**src/rtl/menu_controller.sv**
```systemverilog
// menu_controller: button-driven cursor, duration editor and run-state owner
// for the traffic-light demo; every output comes straight from a flop.
module menu_controller #(
  parameter int unsigned GREEN_DEFAULT  = 10,
  parameter int unsigned YELLOW_DEFAULT = 3,
  parameter int unsigned RED_DEFAULT    = 2,
  parameter int unsigned DUR_MIN        = 1,
  parameter int unsigned DUR_MAX        = 99,
  parameter int unsigned REPEAT_DELAY   = 25_000_000,
  parameter int unsigned REPEAT_RATE    = 5_000_000
) (
  input  logic       clk,
  input  logic       reset,
  input  logic       btn_up,
  input  logic       btn_down,
  input  logic       btn_sel,
  output logic [3:0] menu_sel,
  output logic       edit_active,
  output logic [7:0] green_duration,
  output logic [7:0] yellow_duration,
  output logic [7:0] red_holding,
  output logic [1:0] run_state,
  output logic       cfg_update,
  output logic       stop_pulse
);
  localparam int unsigned CMAX =
    (REPEAT_DELAY > REPEAT_RATE) ? REPEAT_DELAY : REPEAT_RATE;
  localparam int CW = $clog2(CMAX + 1);
  localparam logic [7:0] DMIN = 8'(DUR_MIN);
  localparam logic [7:0] DMAX = 8'(DUR_MAX);
  localparam logic [1:0] RS_STOP  = 2'd0;
  localparam logic [1:0] RS_RUN   = 2'd1;
  localparam logic [1:0] RS_PAUSE = 2'd2;

  typedef enum logic {S_NAV, S_EDIT} state_t;

  state_t        r_state, w_state_nx;
  logic [3:0]    r_menu, w_menu_nx;
  logic [7:0]    r_green, r_yellow, r_red;
  logic [7:0]    w_green_nx, w_yellow_nx, w_red_nx;
  logic [1:0]    r_run, w_run_nx;
  logic          r_cfg, w_cfg_nx;
  logic          r_stop, w_stop_nx;
  logic          r_up_q, r_dn_q, r_sel_q;
  logic          r_arm, w_arm_nx;
  logic          r_dir, w_dir_nx;
  logic          r_rep, w_rep_nx;
  logic [CW-1:0] r_cnt, w_cnt_nx;

  logic       w_up_only, w_dn_only;
  logic       w_up_pr, w_dn_pr, w_sel_pr;
  logic       w_is_dur, w_held, w_tick;
  logic       w_inc, w_dec;
  logic [7:0] w_cur, w_new;
  logic [3:0] w_menu_prev, w_menu_next;

  assign w_up_only = btn_up & ~btn_down;
  assign w_dn_only = btn_down & ~btn_up;
  assign w_up_pr   = w_up_only & ~r_up_q;
  assign w_dn_pr   = w_dn_only & ~r_dn_q;
  assign w_sel_pr  = btn_sel & ~r_sel_q;
  assign w_is_dur  = (r_menu == 4'd1) | (r_menu == 4'd2) | (r_menu == 4'd3);
  assign w_held    = r_arm & (r_dir ? w_dn_only : w_up_only);
  assign w_tick    = r_rep ? (r_cnt == CW'(REPEAT_RATE))
                           : (r_cnt == CW'(REPEAT_DELAY));

  // Cursor ring 1,2,3,6,7,8
  always_comb begin
    w_menu_next = 4'd1;
    w_menu_prev = 4'd8;
    unique case (r_menu)
      4'd1: begin w_menu_next = 4'd2; w_menu_prev = 4'd8; end
      4'd2: begin w_menu_next = 4'd3; w_menu_prev = 4'd1; end
      4'd3: begin w_menu_next = 4'd6; w_menu_prev = 4'd2; end
      4'd6: begin w_menu_next = 4'd7; w_menu_prev = 4'd3; end
      4'd7: begin w_menu_next = 4'd8; w_menu_prev = 4'd6; end
      4'd8: begin w_menu_next = 4'd1; w_menu_prev = 4'd7; end
      default: begin w_menu_next = 4'd1; w_menu_prev = 4'd1; end
    endcase
  end

  always_comb begin
    w_cur = r_green;
    if (r_menu == 4'd2) w_cur = r_yellow;
    else if (r_menu == 4'd3) w_cur = r_red;
  end

  // Repeat only follows a button armed by a real press inside EDIT
  always_comb begin
    w_inc    = 1'b0;
    w_dec    = 1'b0;
    w_arm_nx = 1'b0;
    w_dir_nx = r_dir;
    w_rep_nx = 1'b0;
    w_cnt_nx = '0;
    if (r_state == S_EDIT && !w_sel_pr) begin
      if (w_up_pr) begin
        w_inc    = 1'b1;
        w_arm_nx = 1'b1;
        w_dir_nx = 1'b0;
        w_cnt_nx = CW'(1);
      end else if (w_dn_pr) begin
        w_dec    = 1'b1;
        w_arm_nx = 1'b1;
        w_dir_nx = 1'b1;
        w_cnt_nx = CW'(1);
      end else if (w_held) begin
        w_arm_nx = 1'b1;
        w_rep_nx = r_rep | w_tick;
        w_cnt_nx = w_tick ? CW'(1) : r_cnt + CW'(1);
        w_inc    = w_tick & ~r_dir;
        w_dec    = w_tick & r_dir;
      end
    end
  end

  always_comb begin
    w_new = w_cur;
    if (w_inc) w_new = (w_cur >= DMAX) ? DMAX : w_cur + 8'd1;
    else if (w_dec) w_new = (w_cur <= DMIN) ? DMIN : w_cur - 8'd1;
  end

  always_comb begin
    w_state_nx = r_state;
    unique case (r_state)
      S_NAV:
        if (w_sel_pr && w_is_dur && r_run != RS_RUN) w_state_nx = S_EDIT;
      S_EDIT:
        if (w_sel_pr) w_state_nx = S_NAV;
    endcase
  end

  always_comb begin
    w_menu_nx   = r_menu;
    w_run_nx    = r_run;
    w_green_nx  = r_green;
    w_yellow_nx = r_yellow;
    w_red_nx    = r_red;
    w_cfg_nx    = 1'b0;
    w_stop_nx   = 1'b0;
    unique case (r_state)
      S_NAV: begin
        if (w_sel_pr) begin
          unique case (r_menu)
            4'd6: w_run_nx = RS_RUN;
            4'd7: if (r_run == RS_RUN) w_run_nx = RS_PAUSE;
            4'd8: begin
              w_run_nx  = RS_STOP;
              w_stop_nx = 1'b1;
            end
            default: ;
          endcase
        end else if (w_up_pr) begin
          w_menu_nx = w_menu_prev;
        end else if (w_dn_pr) begin
          w_menu_nx = w_menu_next;
        end
      end
      S_EDIT: begin
        w_cfg_nx = w_sel_pr;
        if (r_menu == 4'd2) w_yellow_nx = w_new;
        else if (r_menu == 4'd3) w_red_nx = w_new;
        else w_green_nx = w_new;
      end
    endcase
  end

  always_ff @(posedge clk or posedge reset) begin
    if (reset) begin
      r_state  <= S_NAV;
      r_menu   <= 4'd1;
      r_green  <= 8'(GREEN_DEFAULT);
      r_yellow <= 8'(YELLOW_DEFAULT);
      r_red    <= 8'(RED_DEFAULT);
      r_run    <= RS_STOP;
      r_cfg    <= 1'b0;
      r_stop   <= 1'b0;
      r_up_q   <= 1'b0;
      r_dn_q   <= 1'b0;
      r_sel_q  <= 1'b0;
      r_arm    <= 1'b0;
      r_dir    <= 1'b0;
      r_rep    <= 1'b0;
      r_cnt    <= '0;
    end else begin
      r_state  <= w_state_nx;
      r_menu   <= w_menu_nx;
      r_green  <= w_green_nx;
      r_yellow <= w_yellow_nx;
      r_red    <= w_red_nx;
      r_run    <= w_run_nx;
      r_cfg    <= w_cfg_nx;
      r_stop   <= w_stop_nx;
      r_up_q   <= btn_up;
      r_dn_q   <= btn_down;
      r_sel_q  <= btn_sel;
      r_arm    <= w_arm_nx;
      r_dir    <= w_dir_nx;
      r_rep    <= w_rep_nx;
      r_cnt    <= w_cnt_nx;
    end
  end

  assign menu_sel        = r_menu;
  assign edit_active     = (r_state == S_EDIT);
  assign green_duration  = r_green;
  assign yellow_duration = r_yellow;
  assign red_holding     = r_red;
  assign run_state       = r_run;
  assign cfg_update      = r_cfg;
  assign stop_pulse      = r_stop;
endmodule

```
**config.mk**
```make
export PLATFORM = asap7
export DESIGN_NAME = menu_controller
export DESIGN_NICKNAME = d
export VERILOG_FILES = /design/src/rtl/menu_controller.sv
export SDC_FILE = /design/constraint.sdc
export NUM_CORES = 1
export LEC_CHECK = 0
export BUFFER_PORTS_ARGS = -buffer_cell BUFx2_ASAP7_75t_R
export CAP_MARGIN = 20
export CELL_PAD_IN_SITES_DETAIL_PLACEMENT = 0
export CELL_PAD_IN_SITES_GLOBAL_PLACEMENT = 1
export CORE_UTILIZATION = 49
export CORNER = BC
export DETAILED_ROUTE_END_ITERATION = 10
export HOLD_SLACK_MARGIN = 12.0
export PLACE_DENSITY = 0.81
export SLEW_MARGIN = 10
export SYNTH_ARGS = -nofsm -noshare
export SYNTH_HDL_FRONTEND = slang
export SYNTH_SLANG_ARGS = --single-unit
```
**constraint.sdc**
```tcl
# times in ps, capacitances in fF
create_clock -name clk -period 370 [get_ports clk]
set_input_delay 74 -clock clk [delete_from_list [all_inputs] [get_ports clk]]
set_output_delay 74 -clock clk [all_outputs]
set_load 2 [all_outputs]
```
## Word level (Yosys, flattened, before mapping)

Cells that the tools add are included.

| word-level totals | value |
|---|---|
| logic and storage cells | 108 |
| register bits | 64 |

| operators by class | value |
|---|---|
| reduce and logical (&&, ||, !) cells | 12 |
| bitwise gates (word level) | 21 |
| $lt $le $gt $ge | 2 |
| equality and inequality tests | 11 |
| add/subtract/negate cells | 3 |
| muxes and demuxes | 44 |

Operator list:

| operator | number |
|---|---|
| $mux 25 | 5 |
| $mux 8 | 6 |
| $pmux 4 s5 | 2 |
| $mux 1 | 26 |
| $add 25x1->25 const B | 1 |
| $eq 25x23->1 const B | 1 |
| $eq 25x25->1 const B | 1 |
| $not 1->1 | 10 |
| $reduce_and 3->1 | 3 |
| $add 8x1->8 const B | 1 |
| $and 1x1->1 | 8 |
| $eq 4x2->1 const B | 2 |
| $eq 4x3->1 const B | 2 |
| $ge 8x7->1 const B | 1 |
| $le 8x1->1 const B | 1 |
| $mux 4 | 2 |
| $sub 8x1->8 const B | 1 |
| $pmux 2 s3 | 1 |
| $eq 4x1->1 const B | 1 |
| $eq 4x4->1 const B | 1 |
| $reduce_and 2->1 | 2 |
| $reduce_and 4->1 | 1 |
| $logic_and 1x1->1 | 3 |
| $or 1x1->1 | 3 |
| 8 further kinds | 8 |

## Longest topological paths before layout

Gate-level depths: netlist of the first run.

| depth | value |
|---|---|
| depth after elaboration | 10 |
| mapped depth | 11 |
| mapped depth without buffers | 8 |

## Least setup slack after synthesis of the first run

Ideal clock, no wire load.

| timing path | value |
|---|---|
| path kind | register -> register |
| from | reg r_cnt[0] |
| to | reg r_cnt[22] |
| buffers on the path | 0 |
| cell stages (with the launch flop) | 9 |
| clock period less this slack | 298.6 ps |
| data arrival time | 283.8 ps |
| slack | 71.4 ps |
| library setup time | 14.8 ps |
| cell sequence | DFFASRHQNx1 -> OR5x1 -> OR5x1 -> OR2x6 -> OR4x1 -> OR3x1 -> OR3x1 -> NAND2x1 -> AND3x2 |

| between the ends | value |
|---|---|
| cells in the longest elaborated chain, start to end | 7 |
| elaborated cells on any way between the ends | 9 |
| those cells by class | add/sub: 1; eq/ne: 2; mux: 6 |

Ends and longest elaborated chain:

| what | line | RTL |
|---|---|---|
| start, declared | 48 | `logic [CW-1:0] r_cnt, w_cnt_nx;` |
| start signal, assigned | 200 | `r_cnt <= w_cnt_nx;` |
| branches (longest 2 deep; another with $add 25x1->25) | - |  |
| $mux 25 (*) | 110 | `w_cnt_nx = w_tick ? CW'(1) : r_cnt + CW'(1);` |
| $mux 25 (*) | 107 | `end else if (w_held) begin` |
| $mux 25 (*) | 102 | `end else if (w_dn_pr) begin` |
| $mux 25 (*) | 97 | `if (w_up_pr) begin` |
| $mux 25 (*) | 96 | `if (r_state == S_EDIT && !w_sel_pr) begin` |
| net w_cnt_nx[22] | 48 |  |

Mark *: on every way through the listed nets, which the timed path passes.
A chain may end at the register's enable or synchronous reset.

## Final worst setup path of the first run

Ends and elaborated chain as after synthesis.

==> results of run 1 <==
registers in the layout, indices dropped and copies added, names as in the netlist:
register         cells
green_duration       8
edit_active          1
r_dir                1
yellow_duration      8
run_state            2
r_arm                1
r_sel_q              1
cfg_update           1
stop_pulse           1
r_cnt               25
r_dn_q               1
r_rep                1
menu_sel             4
r_up_q               1
red_holding          8
cells in the mapped netlist:
library cell,instances,share of area [%]
DFFASRHQNx1,64,40
INVx1,54,3.9
NAND2x1,40,5.8
AND3x1,36,5.2
AO21x1,35,5.1
OA21x2,32,5.4
AND2x2,27,3.9
OR3x1,21,3.1
BUFx2,20,2.4
OAI21x1,12,2.3
OR2x2,12,1.7
NOR2x1,11,1.6
AND4x1,9,1.5
AO31x2,9,3.5
OR4x1,9,1.5
OR5x1,8,1.6
AOI21x1,7,1.4
AO221x1,6,1.5
AO32x1,5,0.97
OA31x2,5,1.8
NAND3x1,3,0.80
XNOR2x2,3,0.80
XOR2x2,3,0.80
AOI211x1,2,0.58
NOR3x1,2,0.53
AND3x2,1,0.17
AO22x1,1,0.22
AOI221x1,1,0.34
AOI22x1,1,0.24
INVx3,1,0.12
NAND2x2,1,0.24
OA211x2,1,0.19
OR2x6,1,0.29
TIEHIx1,1,0.073
stage by stage:
step | area [µm²] | hold slack [ps] | std cells | total power [W] | util, %
after global placement | 67.20 | 42.97 | 612 | 0.001233 | 56.48
after CTS | 69.14 | 26.92 | 628 | 0.001457 | 58.11
after floorplan | 62.91 | 40.13 | 507 | 0.001099 | -
after detailed placement | 67.20 | 43.04 | 612 | 0.001235 | 56.48
final | 69.14 | 28.34 | 628 | 0.001456 | 58.11
after global routing | 69.14 | 24.71 | 628 | 0.001504 | 58.11
final cells by class:
class	instances	area [µm²]
Inverter	55	2.449
Fill cell	680	49.83
Sequential cell	64	24.26
Tap cell	80	2.333
Clock inverter	3	0.2479
Clock buffer	13	1.691
Timing Repair Buffer	45	3.397
Multi-Input combinational cell	304	31.96
Tie cell	64	2.799
routing by layer:
metal / global-route usage, % / wire length [µm] / vias to the layer above
M4: 2.014 / 111 / 49
M7: 0 / 0 / -
M2: 22.31 / 478 / 2466
M6: 0 / 0 / 0
M3: 17.31 / 589 / 272
M1: - / - / 1676
M5: 3.131 / 36 / 0
cells by family (layout without fill, tap and decap cells):
logic type,Yosys count,in the layout
other,1,64
buffers and inverters,75,116
XOR/XNOR,6,6
flip-flops,64,64
AO/OA/AOI/OAI,117,117
AND/OR/NAND/NOR,181,181
how the worst max path moves through the flow:
stage	endpoint	from	slack (ps)	cells past startpoint
after floorplan	r_cnt[22]	r_cnt[0]	71	8
after global placement	red_holding[3]	r_cnt[11]	63	8
after detailed placement	r_cnt[22]	r_cnt[0]	60	8
after CTS	r_cnt[22]	r_cnt[0]	58	8
after global routing	r_cnt[22]	r_cnt[0]	50	8
final	r_cnt[22]	r_cnt[0]	56	8
critical path, delay by kind of cell (launching register included):
family / cells / cell delay [ps]
and+or+nand+nor: 8 / 241
DFF: 1 / 58
where the power goes:
group / total (W) / leakage [nW] / switching [W] / internal, W
logic: 0.000875 / 24.3 / 0.000482 / 0.000393
registers: 0.000358 / 7.03 / 0.0000600 / 0.000298
clock network: 0.000222 / 1.59 / 0.000102 / 0.000120
==> impl_metrics.env, run 1 <==
export IMPL_layout_drive_gt1_share_pct=28.83
export IMPL_grt_pass1_wl_um=1960
export IMPL_crit_path_end_kind="register"
export IMPL_cp_start_kind="register"
export IMPL_cp_cell_sequence="OR5x1 -> OR5x1 -> OR2x6 -> OR4x1 -> OR3x1 -> OR3x1 -> NAND2x1 -> AND3x2"
export IMPL_cts_resized=0
export IMPL_synth_comb_area_leader="simple AND/OR/NAND/NOR gates"
export IMPL_r2r_slack_ps=56
export IMPL_cp_max_fo=6
export IMPL_drv_cap=0
export IMPL_rows=40
export IMPL_synthesis_area_um2=60.16
export IMPL_grt_total_usage_pct=9.074
export IMPL_insertion_delay_ps=47
export IMPL_drt_iter0_markers=94
export IMPL_drt_antenna_violating_nets=0
export IMPL_grt_max_degree=27
export IMPL_ctsHtreeMaxLevel=3
export IMPL_clock_sinks=64
export IMPL_power_per_cell_area_mw_per_mm2=21050
export IMPL_min_path_cells=1
export IMPL_drcViolationCount=0
export IMPL_postCtsHoldBufs=0
export IMPL_cts_root_buf="BUFx4"
export IMPL_r2r_cells=8
export IMPL_timing_final_crit_share_pct=84.74
export IMPL_wirelength_um=1216
export IMPL_die_w_um=13.08
export IMPL_synth_compound_area_share_pct=23.51
export IMPL_dieHeight_um=13.08
export IMPL_cts_buffer_depth=2
export IMPL_cts_buffers=9
export IMPL_final_cell_mix="64 x DFFASRHQNx1, 64 x TIEHIx1, 53 x INVx1"
export IMPL_post_place_ws_ps=59.54
export IMPL_drt_vias_per_instance=7.107
export IMPL_gp_congestion=0.5278
export IMPL_yosysSeqAreaShare_pct=40.33
export IMPL_hold_path_end="r_sel_q"
export IMPL_io_buffers=37
export IMPL_fmax_mhz=3190
export IMPL_start_util_pct=50.56
export IMPL_syn_inst=444
export IMPL_worst_pin_slew_ps=104.3
export IMPL_leakage_nw=32.88
export IMPL_routedWlPerCell_um=1.936
export IMPL_hp_start="btn_sel"
export IMPL_worst_setup_path_type="register to register"
export IMPL_slowest_stage="DFFASRHQNx1"
export IMPL_setup_ws_ps=56.47
export IMPL_ys_warn_count=1
export IMPL_cts_tree="built"
export IMPL_firstDrtPassIters=4
export IMPL_nets=548
export IMPL_via_count=4463
export IMPL_cp_required_ps=404
export IMPL_outcome="finished clean"
export IMPL_io_pins=38
export IMPL_period_minus_slack_ps=313.5
export IMPL_overflow=0
export IMPL_yosys_area_share_simple_pct=28.02
export IMPL_worstPathArrival_ps=347
export IMPL_drv_slew=0
export IMPL_core_area_um2=119.0
export IMPL_clock_skew_ps=2.848
export IMPL_num_antenna_cells=0
export IMPL_relSlewSlack_pct=67.41
export IMPL_r2r_end="r_cnt[22]"
export IMPL_r2r_start="r_cnt[0]"
export IMPL_synth_cell_type_count=34
export IMPL_synth_xor_area_share_pct=1.600
export IMPL_vdd_drop_max_v=0.009050
export IMPL_area_growth_pct=14.93
export IMPL_rsz0062_at_grt="false"
export IMPL_hold_viol=0
export IMPL_postCtsSetupBuffers=0
export IMPL_fin_tns_setup_ps=0
export IMPL_clk_pin_slew_ps=16
export IMPL_hold_path_class="input pin to register"
export IMPL_cpPeakStageDelay_ps=58
export IMPL_synth_fa_ha_area_share_pct=0
export IMPL_ys_ff_latch=64
export IMPL_die_area_um2=171.1
export IMPL_grt_pass1_vias=3977
export IMPL_finalSetupViolCount=0
export IMPL_dp_hpwl_um=910.1
export IMPL_avgSynthCellArea_um2=0.1355
(Power assumes the default switching activity.)
==> run 2, diff against run 1 <==
--- a/config.mk
+++ b/config.mk
@@ -9,11 +9,11 @@
 export CAP_MARGIN = 20
 export CELL_PAD_IN_SITES_DETAIL_PLACEMENT = 0
 export CELL_PAD_IN_SITES_GLOBAL_PLACEMENT = 1
-export CORE_UTILIZATION = 49
+export CORE_UTILIZATION = 44
 export CORNER = BC
 export DETAILED_ROUTE_END_ITERATION = 10
 export HOLD_SLACK_MARGIN = 12.0
-export PLACE_DENSITY = 0.81
+export PLACE_DENSITY = 0.76
 export SLEW_MARGIN = 10
 export SYNTH_ARGS = -nofsm -noshare
 export SYNTH_HDL_FRONTEND = slang
==> constraint.sdc (replaced) <==
# times in ps, capacitances in fF
create_clock -name clk -period 270 [get_ports clk]
set_input_delay 54 -clock clk [delete_from_list [all_inputs] [get_ports clk]]
set_output_delay 54 -clock clk [all_outputs]
set_load 2 [all_outputs]
==> run 2 against run 1 <==
Compared with the run above: the run now ends with setup timing unresolved; via count up 5.8%; die area up 9.6%; global-route usage about the same; flip-flop and latch count unchanged; clock power up 35%; highest routed layer unchanged; utilization down 2.5 points; critical path type unchanged; critical endpoint is now red_holding[5]; sequential share of layout area down 2.9 points; design area up 8.9%; cell count up 10%; power up 45%; combinational power up 51%; sequential power up 36%.
==> impl_metrics.env, run 2 (same netlist as run 1, synthesis figures left out) <==
export IMPL_clock_skew_ps=3.197
export IMPL_period_minus_slack_ps=279.3
export IMPL_cts_buffers=9
export IMPL_firstDrtPassIters=3
export IMPL_fin_area_um2=75.28
export IMPL_worst_setup_path_type="register to register"
export IMPL_cts_buffer_depth=2
export IMPL_hold_path_class="input pin to register"
export IMPL_worst_pin_slew_ps=107.4
export IMPL_crit_path_end_kind="register"
export IMPL_wirelength_um=1342
export IMPL_cp_max_fo=5
export IMPL_worstPathArrival_ps=311
export IMPL_cpPeakStageDelay_ps=46
export IMPL_power_per_cell_area_mw_per_mm2=28000
export IMPL_dieHeight_um=13.69
export IMPL_cp_cell_sequence="OR4x1 -> OR4x1 -> OR5x1 -> OR5x2 -> AOI211x1 -> XNOR2x2 -> AO221x1 -> OA21x2"
export IMPL_overflow=0
export IMPL_dp_hpwl_um=1014
export IMPL_drt_vias_per_instance=6.815
export IMPL_num_antenna_cells=0
export IMPL_grt_pass1_vias=4483
export IMPL_layout_drive_gt1_share_pct=36.41
export IMPL_rsz0062_at_grt="true"
export IMPL_start_util_pct=44.42
export IMPL_outcome="finished with violations"
export IMPL_timing_final_crit_share_pct=103.5
export IMPL_drt_antenna_violating_nets=0
export IMPL_rows=43
export IMPL_leakage_nw=41.55
export IMPL_vdd_drop_max_v=0.01047
export IMPL_cp_start_kind="register"
export IMPL_finalPower_w=0.002108
export IMPL_io_pins=38
export IMPL_routedWlPerCell_um=1.937
export IMPL_io_buffers=37
export IMPL_die_w_um=13.69
export IMPL_grt_max_degree=36
export IMPL_finalSetupViolCount=20
export IMPL_drcViolationCount=0
export IMPL_fmax_mhz=3580
export IMPL_grt_pass1_wl_um=2208
export IMPL_slowest_stage="OR5x2"
export IMPL_relSlewSlack_pct=66.44
export IMPL_drv_slew=0
export IMPL_largest_register_ffs=25
export IMPL_cts_tree="built"
export IMPL_final_core_util_pct=55.59
export IMPL_drv_cap=0
export IMPL_cp_common_cell="OR4x1"
export IMPL_violations="setup timing"
export IMPL_ctsHtreeMaxLevel=3
export IMPL_drt_iter0_markers=125
export IMPL_setup_ws_ps=-9.335
export IMPL_hold_viol=0
export IMPL_grt_total_usage_pct=9.047
export IMPL_nets=607
export IMPL_largest_register="r_cnt"
export IMPL_insertion_delay_ps=46
export IMPL_core_area_um2=135.4
export IMPL_via_count=4723
export IMPL_cp_required_ps=302
export IMPL_clk_pin_slew_ps=16
export IMPL_hold_slack_ps=21.40
export IMPL_place_area_um2=72.45
export IMPL_die_area_um2=187.5
export IMPL_cts_root_buf="BUFx4"
export IMPL_gp_congestion=0.5825
export IMPL_clock_sinks=64
export IMPL_final_cell_mix="64 x DFFASRHQNx1, 64 x TIEHIx1, 54 x BUFx3"
export IMPL_area_growth_pct=25.13
[run 2: cell count changes in the layout (fill, tap and decap cells not counted), moves of 2 or more]
cell,change
BUFx2,+3
BUFx8,+2
INVx4,-2
BUFx3,+46
BUFx6f,+11
[run 2: routing by layer]
layer / vias up / part of all wire, % / track usage, % / wire, µm
M7: - / 0 / 0 / 0
M6: 0 / 0 / 0 / 0
M5: 0 / 2.0 / 2.542 / 27
M4: 32 / 8.4 / 1.935 / 113
M3: 278 / 51 / 18.67 / 678
M2: 2620 / 39 / 20.93 / 523
M1: 1793 / - / - / -
[run 2: layout make-up]
cell class / count / area [µm²]
Tap cell: 86 / 2.508
Clock buffer: 15 / 1.881
Timing Repair Buffer: 104 / 9.171
Clock inverter: 1 / 0.07290
Multi-Input combinational cell: 304 / 32.12
Tie cell: 64 / 2.799
Inverter: 55 / 2.464
Fill cell: 762 / 60.14
Sequential cell: 64 / 24.26
[run 2: critical path: cells and delay by family (launching register included)]
family	cells	cell delay [ps]
DFF	1	43
and+or+nand+nor	4	133
AOI/OAI and AO/OA	3	62
xor gates and xnor gates	1	24
[run 2: through the flow]
stage	setup slack, ps	std cells	TNS, ps
floorplan	-28.43	507	-227.1
detailed placement	-14.37	670	-200.6
CTS	-10.21	692	-119.0
finish	-9.335	693	-110.1
global placement	-11.41	670	-163.5
global route	-15.24	693	-226.1
[run 2: final timing paths]
path,startpoint,to,slack (ps),depth (start not counted)
setup / recovery,r_cnt[19],red_holding[5],-9,8
hold / removal,btn_sel,r_sel_q,21,2
setup reg to reg,r_cnt[19],red_holding[5],-9,8
hold reg to reg,r_dir,r_dir,42,1
max in group asynchronous,reset,r_sel_q,173,3
min in group asynchronous,reset,green_duration[0],28,2
[run 2: timing repair]
item / in CTS / in global routing
hold endpoints to repair: 2 / 0
hold buffers: 2 / 0
setup buffers: 4 / 1
endpoints found under the setup margin: 25 / 26
pin swaps: 15 / 6
resized for setup: 5 / 1
[run 2: power breakdown]
part,switching [W],leakage [nW],total [W],internal [W]
registers,0.0000794,7.03,0.000488,0.000409
logic,0.000695,32.9,0.00132,0.000625
clock network,0.000127,1.58,0.000300,0.000173
==> run 3, diff against run 2 <==
--- a/config.mk
+++ b/config.mk
@@ -9,11 +9,11 @@
 export CAP_MARGIN = 20
 export CELL_PAD_IN_SITES_DETAIL_PLACEMENT = 0
 export CELL_PAD_IN_SITES_GLOBAL_PLACEMENT = 1
-export CORE_UTILIZATION = 44
+export CORE_UTILIZATION = 35
 export CORNER = BC
 export DETAILED_ROUTE_END_ITERATION = 10
 export HOLD_SLACK_MARGIN = 12.0
-export PLACE_DENSITY = 0.76
+export PLACE_DENSITY = 0.63
 export SLEW_MARGIN = 10
 export SYNTH_ARGS = -nofsm -noshare
 export SYNTH_HDL_FRONTEND = slang
==> run 3 against run 2 <==
Compared with the run above: the flow still finishes with violations (setup timing); clock skew rose by 0.25 ps; clock-buffer cell count decreased by 5; via count down 0.83%; critical path type unchanged; largest cell class unchanged; largest power group unchanged.
==> impl_metrics.env, run 3 (same netlist as run 1, synthesis figures left out) <==
export IMPL_outcome="finished with violations"
export IMPL_violations="setup timing"
export IMPL_gp_congestion=0.5387
export IMPL_grt_max_degree=33
export IMPL_grt_pass1_vias=4460
export IMPL_die_w_um=15.11
export IMPL_ctsHtreeMaxLevel=3
export IMPL_cts_buffer_depth=2
export IMPL_insertion_delay_ps=47
export IMPL_dieHeight_um=15.11
export IMPL_relSlewSlack_pct=63.24
export IMPL_hold_path_class="input pin to register"
export IMPL_drt_iter0_markers=71
export IMPL_cp_cell_sequence="OR4x1 -> OR4x1 -> OR5x1 -> OR5x2 -> AOI211x1 -> XNOR2x2 -> AO221x1 -> OA21x2"
export IMPL_period_minus_slack_ps=278.8
export IMPL_overflow=0
export IMPL_drcViolationCount=0
export IMPL_cts_buffers=9
export IMPL_cts_tree="built"
export IMPL_hold_viol=0
export IMPL_cp_max_fo=5
export IMPL_drv_slew=0
export IMPL_final_cell_mix="64 x DFFASRHQNx1, 64 x TIEHIx1, 57 x BUFx3"
export IMPL_post_place_ws_ps=-22.26
export IMPL_cp_required_ps=304
export IMPL_wirelength_um=1387
export IMPL_power_per_cell_area_mw_per_mm2=27580
export IMPL_drt_antenna_violating_nets=0
export IMPL_cts_root_buf="BUFx4"
export IMPL_area_growth_pct=25.04
export IMPL_num_antenna_cells=0
export IMPL_leakage_nw=41.00
export IMPL_finalSetupViolCount=20
export IMPL_core_area_um2=169.4
export IMPL_io_buffers=37
export IMPL_nets=608
export IMPL_worstPathArrival_ps=312
export IMPL_start_util_pct=35.52
export IMPL_clock_sinks=64
export IMPL_crit_family="simple AND/OR/NAND/NOR gates"
export IMPL_grt_total_usage_pct=7.688
export IMPL_firstDrtPassIters=2
export IMPL_critPathBufInv=0
export IMPL_rsz0062_at_grt="true"
export IMPL_rows=48
export IMPL_layout_drive_gt1_share_pct=36.35
export IMPL_worst_pin_slew_ps=117.6
export IMPL_cp_common_cell="OR4x1"
export IMPL_cp_start_kind="register"
export IMPL_worst_setup_path_type="register to register"
export IMPL_slowest_stage="OR5x2"
export IMPL_crit_path_end_kind="register"
export IMPL_setup_ws_ps=-8.843
export IMPL_drv_cap=0
export IMPL_finalPower_w=0.002074
export IMPL_via_count=4684
export IMPL_dp_hpwl_um=1036
export IMPL_io_pins=38
export IMPL_largest_register_ffs=25
export IMPL_vdd_drop_max_v=0.005644
export IMPL_grt_pass1_wl_um=2248
export IMPL_fill_cells=904
export IMPL_clk_pin_slew_ps=18
export IMPL_cpPeakStageDelay_ps=47
export IMPL_clock_skew_ps=3.451
export IMPL_largest_register="r_cnt"
export IMPL_timing_final_crit_share_pct=103.3
export IMPL_die_area_um2=228.3
export IMPL_drt_vias_per_instance=6.653
export IMPL_fmax_mhz=3586
export IMPL_routedWlPerCell_um=1.970
-- run 3: cell count changes in the layout (fill, tap and decap cells not counted) --
cell    delta
BUFx3      +3
INVx1      +1
INVx5      +1
BUFx6f     -2
INVx3      +2
BUFx12     -1
INVx2      -1
INVx4      +2
BUFx2      -2
BUFx8      -2
-- run 3: final timing paths --
check / slack (ps) / cells after the start / from / to
setup / recovery: -9 / 8 / r_cnt[14] / red_holding[5]
max in group asynchronous: 173 / 3 / reset / r_cnt[20]
setup reg to reg: -9 / 8 / r_cnt[14] / red_holding[5]
min in group asynchronous: 30 / 2 / reset / run_state[1]
hold reg to reg: 43 / 1 / r_dir / r_dir
hold / removal: 20 / 2 / btn_up / r_up_q
-- run 3: area by class of cell --
type | instances | area (µm²) | area share (%)
timing repair buffer | 105 | 9.142 | 12.15
sequential | 64 | 24.26 | 32.25
tap | 96 | 2.799 | 3.722
tie | 64 | 2.799 | 3.722
clock inverter | 6 | 0.4957 | 0.6590
multi-input combinational | 304 | 32.12 | 42.70
inverter | 55 | 2.449 | 3.256
clock buffer | 10 | 1.152 | 1.531
-- run 3: per-stage QoR --
stage          instance area, µm²  cells  utilization (%)  hold slack (ps)  setup TNS (ps)
2_1_floorplan               62.93    507                -            40.13          -227.1
3_3_place_gp                72.45    678            42.78            42.88          -280.7
3_5_place_dp                72.45    678            42.78            43.01          -326.3
4_1_cts                     75.22    704            44.41            18.27          -137.4
5_1_grt                     75.22    704            44.41            17.04          -251.7
6_report                    75.22    704            44.41            19.83          -115.2
-- run 3: power by group --
group / switching (W) / leakage [nW] / internal [W]
Sequential: 0.0000760 / 7.03 / 0.000408
Combinational: 0.000698 / 32.7 / 0.000626
Clock: 0.000149 / 1.27 / 0.000118
Total: 0.000923 / 41.0 / 0.00115
-- run 3: timing repair --
item	4_1_cts	5_1_grt
gates resized for setup	5	0
hold buffers	2	0
setup endpoints to repair	31	26
setup buffers	8	0
hold endpoints to repair	2	0
pin swaps	13	3
-- run 3: metal layers --
metal	vias to the layer above	part of all wire [%]	GRT usage, %	routed length [µm]
M1	1795	-	-	-
M2	2678	42	17.82	577
M3	185	50	15.57	694
M4	26	6.4	2.304	89
M5	0	1.9	1.659	26
M6	0	0	0	0
M7	-	0	0	0
